## src/rtl/odd_parity_pkg.sv

```systemverilog
// Shared types and helpers for the odd-parity serial link (transmitter and receiver side).
package odd_parity_pkg;

  localparam int unsigned DATA_W_DEFAULT = 16;

  typedef enum logic [2:0] {
    StIdle,
    StStart,
    StData,
    StParity,
    StStop
  } tx_state_e;

  function automatic logic odd_parity(input logic [15:0] data);
    return ~^data;
  endfunction

endpackage

```

## src/rtl/odd_parity_gen.sv

```systemverilog
// Combinational odd-parity generator: parity makes the total count of ones odd.
module odd_parity_gen #(
  parameter int unsigned DATA_W = 16
) (
  input  logic [DATA_W-1:0] data,
  output logic              parity
);

  assign parity = ~^data;

endmodule

```

## src/rtl/odd_parity_serial_tx.sv

```systemverilog
// Framed serial transmitter: start, DATA_W bits LSB-first, odd parity, stop.
// Optional parity error injection is compiled in with PARITY_ERR_INJECT_EN.
module odd_parity_serial_tx
  import odd_parity_pkg::*;
#(
  parameter int unsigned DATA_W       = DATA_W_DEFAULT,
  parameter int unsigned CLKS_PER_BIT = 4
) (
  input  logic              clk,
  input  logic              rst_n,
  input  logic [DATA_W-1:0] data_in,
  input  logic              data_valid,
`ifdef PARITY_ERR_INJECT_EN
  input  logic              inject_err,
`endif
  output logic              data_ready,
  output logic              tx_out,
  output logic              busy,
  output logic              parity_out
);

  localparam int unsigned CntW = $clog2(CLKS_PER_BIT + 1);
  localparam int unsigned IdxW = $clog2(DATA_W + 1);
  localparam logic [CntW-1:0] CntLast = CntW'(CLKS_PER_BIT - 1);
  localparam logic [IdxW-1:0] IdxLast = IdxW'(DATA_W - 1);

  tx_state_e         state_q;
  logic [CntW-1:0]   bit_cnt_q;
  logic [IdxW-1:0]   bit_idx_q;
  logic [DATA_W-1:0] shift_q;
  logic [DATA_W-1:0] shift_nxt;
  logic              par_raw;
  logic              par_new;
  logic              accept;
  logic              bit_done;

  odd_parity_gen #(
    .DATA_W (DATA_W)
  ) u_parity_gen (
    .data   (data_in),
    .parity (par_raw)
  );

`ifdef PARITY_ERR_INJECT_EN
  assign par_new = par_raw ^ inject_err;
`else
  assign par_new = par_raw;
`endif

  assign accept    = data_valid && data_ready;
  assign bit_done  = (bit_cnt_q == CntLast);
  assign shift_nxt = shift_q >> 1;

  // tx_out is registered one state ahead so the line changes on the same edge as the state.
  always_ff @(posedge clk or negedge rst_n) begin
    if (!rst_n) begin
      state_q    <= StIdle;
      bit_cnt_q  <= '0;
      bit_idx_q  <= '0;
      shift_q    <= '0;
      tx_out     <= 1'b1;
      data_ready <= 1'b1;
      busy       <= 1'b0;
      parity_out <= 1'b0;
    end else begin
      unique case (state_q)
        StIdle: begin
          if (accept) begin
            shift_q    <= data_in;
            parity_out <= par_new;
            data_ready <= 1'b0;
            busy       <= 1'b1;
            tx_out     <= 1'b0;
            bit_cnt_q  <= '0;
            bit_idx_q  <= '0;
            state_q    <= StStart;
          end
        end
        StStart: begin
          if (bit_done) begin
            bit_cnt_q <= '0;
            tx_out    <= shift_q[0];
            state_q   <= StData;
          end else begin
            bit_cnt_q <= bit_cnt_q + CntW'(1);
          end
        end
        StData: begin
          if (bit_done) begin
            bit_cnt_q <= '0;
            shift_q   <= shift_nxt;
            if (bit_idx_q == IdxLast) begin
              bit_idx_q <= '0;
              tx_out    <= parity_out;
              state_q   <= StParity;
            end else begin
              bit_idx_q <= bit_idx_q + IdxW'(1);
              tx_out    <= shift_nxt[0];
            end
          end else begin
            bit_cnt_q <= bit_cnt_q + CntW'(1);
          end
        end
        StParity: begin
          if (bit_done) begin
            bit_cnt_q <= '0;
            tx_out    <= 1'b1;
            state_q   <= StStop;
          end else begin
            bit_cnt_q <= bit_cnt_q + CntW'(1);
          end
        end
        StStop: begin
          if (bit_done) begin
            bit_cnt_q  <= '0;
            data_ready <= 1'b1;
            busy       <= 1'b0;
            tx_out     <= 1'b1;
            state_q    <= StIdle;
          end else begin
            bit_cnt_q <= bit_cnt_q + CntW'(1);
          end
        end
        default: begin
          state_q    <= StIdle;
          bit_cnt_q  <= '0;
          bit_idx_q  <= '0;
          tx_out     <= 1'b1;
          data_ready <= 1'b1;
          busy       <= 1'b0;
        end
      endcase
    end
  end

endmodule

```

## config.mk

```make
export PLATFORM = asap7
export DESIGN_NAME = odd_parity_serial_tx
export DESIGN_NICKNAME = d
export VERILOG_FILES = /design/src/rtl/odd_parity_pkg.sv /design/src/rtl/odd_parity_gen.sv /design/src/rtl/odd_parity_serial_tx.sv
export SDC_FILE = /design/constraint.sdc
export NUM_CORES = 1
export LEC_CHECK = 0
export ABC_AREA = 1
export BUFFER_PORTS_ARGS = -buffer_cell BUFx2_ASAP7_75t_R
export CAP_MARGIN = 10
export CORE_ASPECT_RATIO = 1.1
export CORE_MARGIN = 0.5
export CORE_UTILIZATION = 25
export CORNER = BC
export DETAILED_ROUTE_END_ITERATION = 8
export SETUP_SLACK_MARGIN = 15.0
export SLEW_MARGIN = 30
export SYNTH_ARGS = -nofsm -noshare
export SYNTH_HDL_FRONTEND = slang
export SYNTH_SLANG_ARGS = --single-unit
```

## constraint.sdc

```tcl
# times in ps, capacitances in fF
create_clock -name clk -period 264 [get_ports clk]
set_input_delay 52.8 -clock clk [delete_from_list [all_inputs] [get_ports clk]]
set_output_delay 52.8 -clock clk [all_outputs]
set_load 2 [all_outputs]
```

Word-level counts from Yosys, hierarchy flattened

Cells that the tools add are included.

Add/subtract/negate cells: 2
$mul: 0
Div/mod/pow operators: 0
Magnitude comparators: 0
Equal/unequal tests: 13
Shift-type cells: 0
Mux-type cells: 27
Bitwise gates (word level): 2
Reductions and logical operators: 14

Operators with widths:

| operator            | count |
|---|---|
| $mux 16             | 2 |
| $pmux 16 s2         | 1 |
| $mux 3              | 8 |
| $reduce_xnor 16->1  | 1 |
| $mux 5              | 3 |
| $pmux 3 s5          | 1 |
| $pmux 5 s3          | 1 |
| $ne 2x2->1 const B  | 6 |
| $eq 3x2->1 const B  | 3 |
| $reduce_and 3->1    | 3 |
| $mux 1              | 7 |
| $pmux 1 s3          | 2 |
| $pmux 3 s2          | 1 |
| $reduce_and 6->1    | 1 |
| $reduce_or 3->1     | 2 |
| $add 5x1->5 const B | 1 |
| $eq 5x4->1 const B  | 1 |
| $pmux 1 s4          | 1 |
| $reduce_and 4->1    | 1 |
| $reduce_or 4->1     | 1 |
| $add 3x1->3 const B | 1 |
| $eq 3x1->1 const B  | 1 |
| $eq 3x3->1 const B  | 1 |
| $logic_not 3->1     | 1 |
| other kinds (6)     | 7 |

Bits in registers: 31
Latch bits: 0
RAM bits: 0
Bits in read-only memories: 0
Output and inout port bits: 4
Word-level logic and storage cells: 66
Memories: 0

Depth between registers and ports, before layout

Depth in word-level cells: 4
Mapped depth: 9
Depth with buffers taken out: 7

Modules after synthesis

A second synthesis with hierarchy kept.

Cells, all modules: 229
Area, all modules: 31.070 um^2

By module, submodules not included:

| module               | instances | cells an instance | area each (um^2) | sequential area each (um^2) |
|---|---|---|---|---|
| odd_parity_serial_tx | 1         | 214               | 28.504           | 11.751 |
| odd_parity_gen       | 1         | 15                | 2.566            | 0.000 |

Least setup slack after synthesis

No wires, ideal clock.

Kind: register to register
From: reg state_q[2]
To: reg bit_idx_q[3]
Setup time: 15.0 ps
Arrival: 180.2 ps
Path slack: 68.8 ps
Cell stages (with the launch flop): 8
Buffers on the path: 1
Clock period less this slack: 195.2 ps
Cell sequence: DFFASRHQNx1 > BUFx6f > AND2x4 > NAND2x2 > INVx3 > AOI211x1 > AND2x4 > NOR2x2

Word-level cells in the longest chain between the ends: 4
Elaborated cells on any way between the ends: 11

Ends and longest elaborated chain:

| item                                     | RTL line                   | RTL |
|---|---|---|
| start: declaration                       | odd_parity_serial_tx.sv:27 | `tx_state_e state_q;` |
| start signal: assignment                 | odd_parity_serial_tx.sv:57 | `state_q <= StIdle;` |
| start signal: assignment                 | odd_parity_serial_tx.sv:76 | `state_q <= StStart;` |
| start signal: assignment                 | odd_parity_serial_tx.sv:83 | `state_q <= StData;` |
| $eq 3x3->1, or another cell as far along | odd_parity_serial_tx.sv:66 | `unique case (state_q)` |
| $reduce_or 3->1 (no source line)         | --                         |  |
| $not 1->1 (no source line)               | --                         |  |
| $reduce_and 3->1 (no source line)        | --                         |  |
| end signal: assignment                   | odd_parity_serial_tx.sv:97 | `bit_idx_q <= bit_idx_q + IdxW'(1);` |
| end: declaration                         | odd_parity_serial_tx.sv:29 | `logic [IdxW-1:0] bit_idx_q;` |

Several ways; a longest one is shown, not always the timed one.
A chain may end at the register's enable or synchronous reset.

Final worst setup path

From: reg state_q[2]
To: reg shift_q[2]

Word-level cells in the longest chain between the ends: 3
Elaborated cells on any way between the ends: 7

Ends and longest elaborated chain:

| item                                                                    | RTL line                   | RTL |
|---|---|---|
| $eq 3x2->1 / $logic_not 3->1 (equally long branches)                    | odd_parity_serial_tx.sv:66 |  |
| $ne 2x2->1 (no source line) / $reduce_bool 2->1 (equally long branches) | --                         |  |
| $reduce_and 3->1 (no source line)                                       | --                         |  |
| end signal: assignment                                                  | odd_parity_serial_tx.sv:69 | `shift_q <= data_in;` |
| end signal: assignment                                                  | odd_parity_serial_tx.sv:91 | `shift_q <= shift_nxt;` |
| end: declaration                                                        | odd_parity_serial_tx.sv:30 | `logic [DATA_W-1:0] shift_q;` |

Several ways; a longest one is shown, not always the timed one.

==> summary.txt <==
============================================================================
Total negative slack ..........................................         0 ps
Post-CTS Hold Fix Bufs ........................................            0
Setup Viol. Count Final .......................................            0
Maximum achievable frequency ..................................     4560 MHz
DR vias .......................................................        1,933
Die area ......................................................    145 sq um
Area of the core ..............................................    119 sq um
Flip-flop and latch area ......................................   11.8 sq um
Width of the chip .............................................      11.5 um
Worst-skew pair later-pin latency .............................        40 ps
Post-Syn Instances ............................................          217
Worst setup SP type ...........................................     register
Filler cell count .............................................          557
Mapped cell area ..............................................   30.4 sq um
Delay of the slowest cell on the worst path ...................        61 ps
Max Cap Violations ............................................            0
Tightest Hold Check Type ...................................... primary input to register
Critical path peak fanout .....................................           33
Internal power ................................................     0.626 mW
Clk network pwr share .........................................        12.3%
Cell type with the largest total area after synthesis .........  DFFASRHQNx1
Drt first pass iters ..........................................            3
Min Hold Slack ................................................      28.1 ps
Total number of yosys warnings ................................            1
Dominant cells by area after synthesis ........................ DFFASRHQNx1, AO21x1, NAND3x1, NOR2x1, XOR2x2
Buffer cell driving the clock tree root .......................        BUFx4
Worst-margin pin slew .........................................       107 ps
Count of port buffers added during placement ..................           22
Fraction of layout cells with a size suffix above 1 ...........        25.6%
Slowest cell on crit path .....................................  DFFASRHQNx1
Post-layout total power .......................................      1.15 mW
Cell count after placement ....................................          346
WL/cell .......................................................      1.36 um
Top-level port count ..........................................           23
Sinks on the clock net ........................................           31
CTS buffer count ..............................................            5
Maximum number of pins on one net before global-route repair ..           34
Static Leakage ................................................      17.8 nW
Worst max-slew margin expressed relative to the limit .........        66.7%
Site Rows .....................................................           42
Critical Setup Path Class ..................................... register to register
Area share of the largest cell type after synthesis ...........        38.6%
Worst VDD drop ................................................      6.27 mV
Grt ovf .......................................................            0
Clock tree from TritonCTS .....................................         done
RSZ-0062 raised after global routing ..........................           no
Worst setup slack for register-to-register paths ..............        45 ps
Distinct cell type count after synthesis ......................           24
Drt drc .......................................................            0
Post-route clock skew .........................................      2.35 ps
Post-route non-filler standard cell count .....................          354
Critical Path, Cell by Cell ................................... AND2x4 > NAND2x2 > BUFx3 > NOR2x1 > AO21x1 > NAND3x1 > NAND2x1
Final worst-path cycle share ..................................        83.1%
DRT iter0 DRCs ................................................           65
Top library cells by usage in the layout, fill and taps aside . AO21x1, DFFASRHQNx1, TIEHIx1, NOR2x1, BUFx2
Total routing resource utilization after global routing .......        4.31%
Number of hold violations in the final report .................            0
Leading cell type in the layout, fill and taps excluded .......       AO21x1
Starting Density ..............................................        25.6%
Routability congestion estimate ...............................        0.521
Net switching power figure ....................................     0.520 mW
Relative area change from synthesis to final layout ...........        18.9%
Clock slew at reported path FFs ...............................        15 ps
Startpoint of the worst setup timing path ..................... state_q[2]$_DFFE_PN0P_
Start point of the worst min-delay path .......................  data_in[15]
Fraction of power spent switching nets ........................        45.4%
Number of synthesized register bits ...........................           31
Number of nets in the layout ..................................          288
Final routed wirelength across all metal layers ...............       480 um
Hold Path Cell Cnt ............................................            3
Maximum count of clock buffers along a single path ............            2
Cts repair resizes ............................................            0
M3 wire len ...................................................       226 um
Wire length of the first global-routing pass ..................       828 um
Sequential area share after synthesis .........................        38.6%
WL M4 .........................................................        36 um
Capture instance of the worst register-to-register path ....... shift_q[2]$_DFFE_PN0P_
Fraction of power consumed by combinational cells .............        59.5%
Number of global-route vias before repair .....................        1,856
Status ........................................................ finished, final reports clean
Number of vias per cell .......................................         5.46
Multi-input gate area .........................................   16.9 sq um
Number of diodes added for antenna fixing .....................            0
Minimum period implied by the final worst setup slack .........       219 ps
HPWL after DPL ................................................       355 um
Required time of the critical path ............................       301 ps
Count of antenna-violating nets left after detailed routing ...            0
FF-to-FF path depth ...........................................            7
Post-synthesis area per instance ..............................  0.140 sq um
Crit end category .............................................     register
Min-Delay Endpoint ............................................ shift_q[15]$_DFFE_PN0P_
Max H-tree Level ..............................................            2
Worst R2R Start ............................................... state_q[2]$_DFFE_PN0P_
Die Y-Extent ..................................................      12.6 um
Number of setup buffers added after CTS .......................            0
Max Transition Viols Final ....................................            0
Wire length on M2 .............................................       210 um
Sequential share of power .....................................        28.2%
Power density relative to cell area ........................... 31,600 nW/um^2
Crit path arrival time ........................................       256 ps
============================================================================
[cells by family (layout without fill, tap and decap cells)]
family | count (synthesis) | after routing | share of synthesized area (%)
compound gates | 59 | 59 | 19.3
xor+xnor | 15 | 15 | 7.90
buf+inv | 30 | 53 | 5.70
flops | 31 | 31 | 38.6
other cells | 1 | 31 | 0.144
simple gates | 81 | 81 | 28.3
[metal layers]
layer,track usage [%],up-vias,part of all wire (%)
M1,-,771,-
M2,10.5,1063,44
M3,8.09,86,47
M4,1.59,13,7.5
M5,0.868,0,1.5
M6,0,0,0
M7,0,-,0
[stage by stage]
| step | util [%] | cell area [sq um] | worst slack, ps |
|---|---|---|---|
| finish | 30.5 | 36.2 | 44.6 |
| global route | 30.5 | 36.2 | 38.0 |
| CTS | 30.5 | 36.2 | 47.3 |
| detailed placement | 29.7 | 35.3 | 50.4 |
| global placement | 29.7 | 35.3 | 53.8 |
| floorplan | - | 31.8 | 68.8 |
[flip-flops by register name, indices dropped and copies added (netlist names)]
name	cells
shift_q	16
tx_out	1
state_q	3
parity_out	1
bit_cnt_q	3
data_ready	1
busy	1
bit_idx_q	5
[cell type report]
class / count / area share (%)
multi-input cells: 155 / 46.7
flip-flops and latches: 31 / 32.5
well taps: 84 / 6.77
repair buffers: 25 / 5.32
tie cells: 31 / 3.75
inverters: 20 / 2.50
clock buffers: 8 / 2.46
[worst max-delay path: cells and delay by family (launching register included)]
kind	cells	cell delay [ps]
buf+inv	1	40
compound gates	1	20
flops	1	61
simple gates	5	81
[power by group through the flow]
stage	Clock [mW]	Combinational, mW	Sequential [mW]
after global placement	0	0.682	0.326
after floorplan	0	0.629	0.320
final	0.141	0.682	0.323
after global routing	0.148	0.717	0.328
after CTS	0.143	0.687	0.323
after detailed placement	0	0.685	0.327
[worst max-delay path by stage]
stage	cells past startpoint	slack, ps	endpoint
floorplan	7	69	bit_idx_q[3]$_DFFE_PN0P_
global placement	6	54	bit_idx_q[3]$_DFFE_PN0P_
detailed placement	6	50	bit_idx_q[3]$_DFFE_PN0P_
CTS	6	47	bit_idx_q[3]$_DFFE_PN0P_
global route	7	38	shift_q[3]$_DFFE_PN0P_
finish	7	45	shift_q[2]$_DFFE_PN0P_
[synthesized netlist by cell type]
cell type	count
OA21x2	6
NOR2x1	28
AND3x1	1
AOI211x1	1
BUFx6f	1
OR2x2	1
BUFx3	2
DFFASRHQNx1	31
BUFx2	7
OR4x1	1
INVx1	19
INVx3	1
AOI21x1	8
NAND2x1	21
AND2x4	2
OAI21x1	11
NOR2x2	2
XNOR2x2	2
NAND3x1	16
AND2x2	7
XOR2x2	13
AO21x1	33
NAND2x2	2
TIEHIx1	1
(Power assumes the default switching activity.)
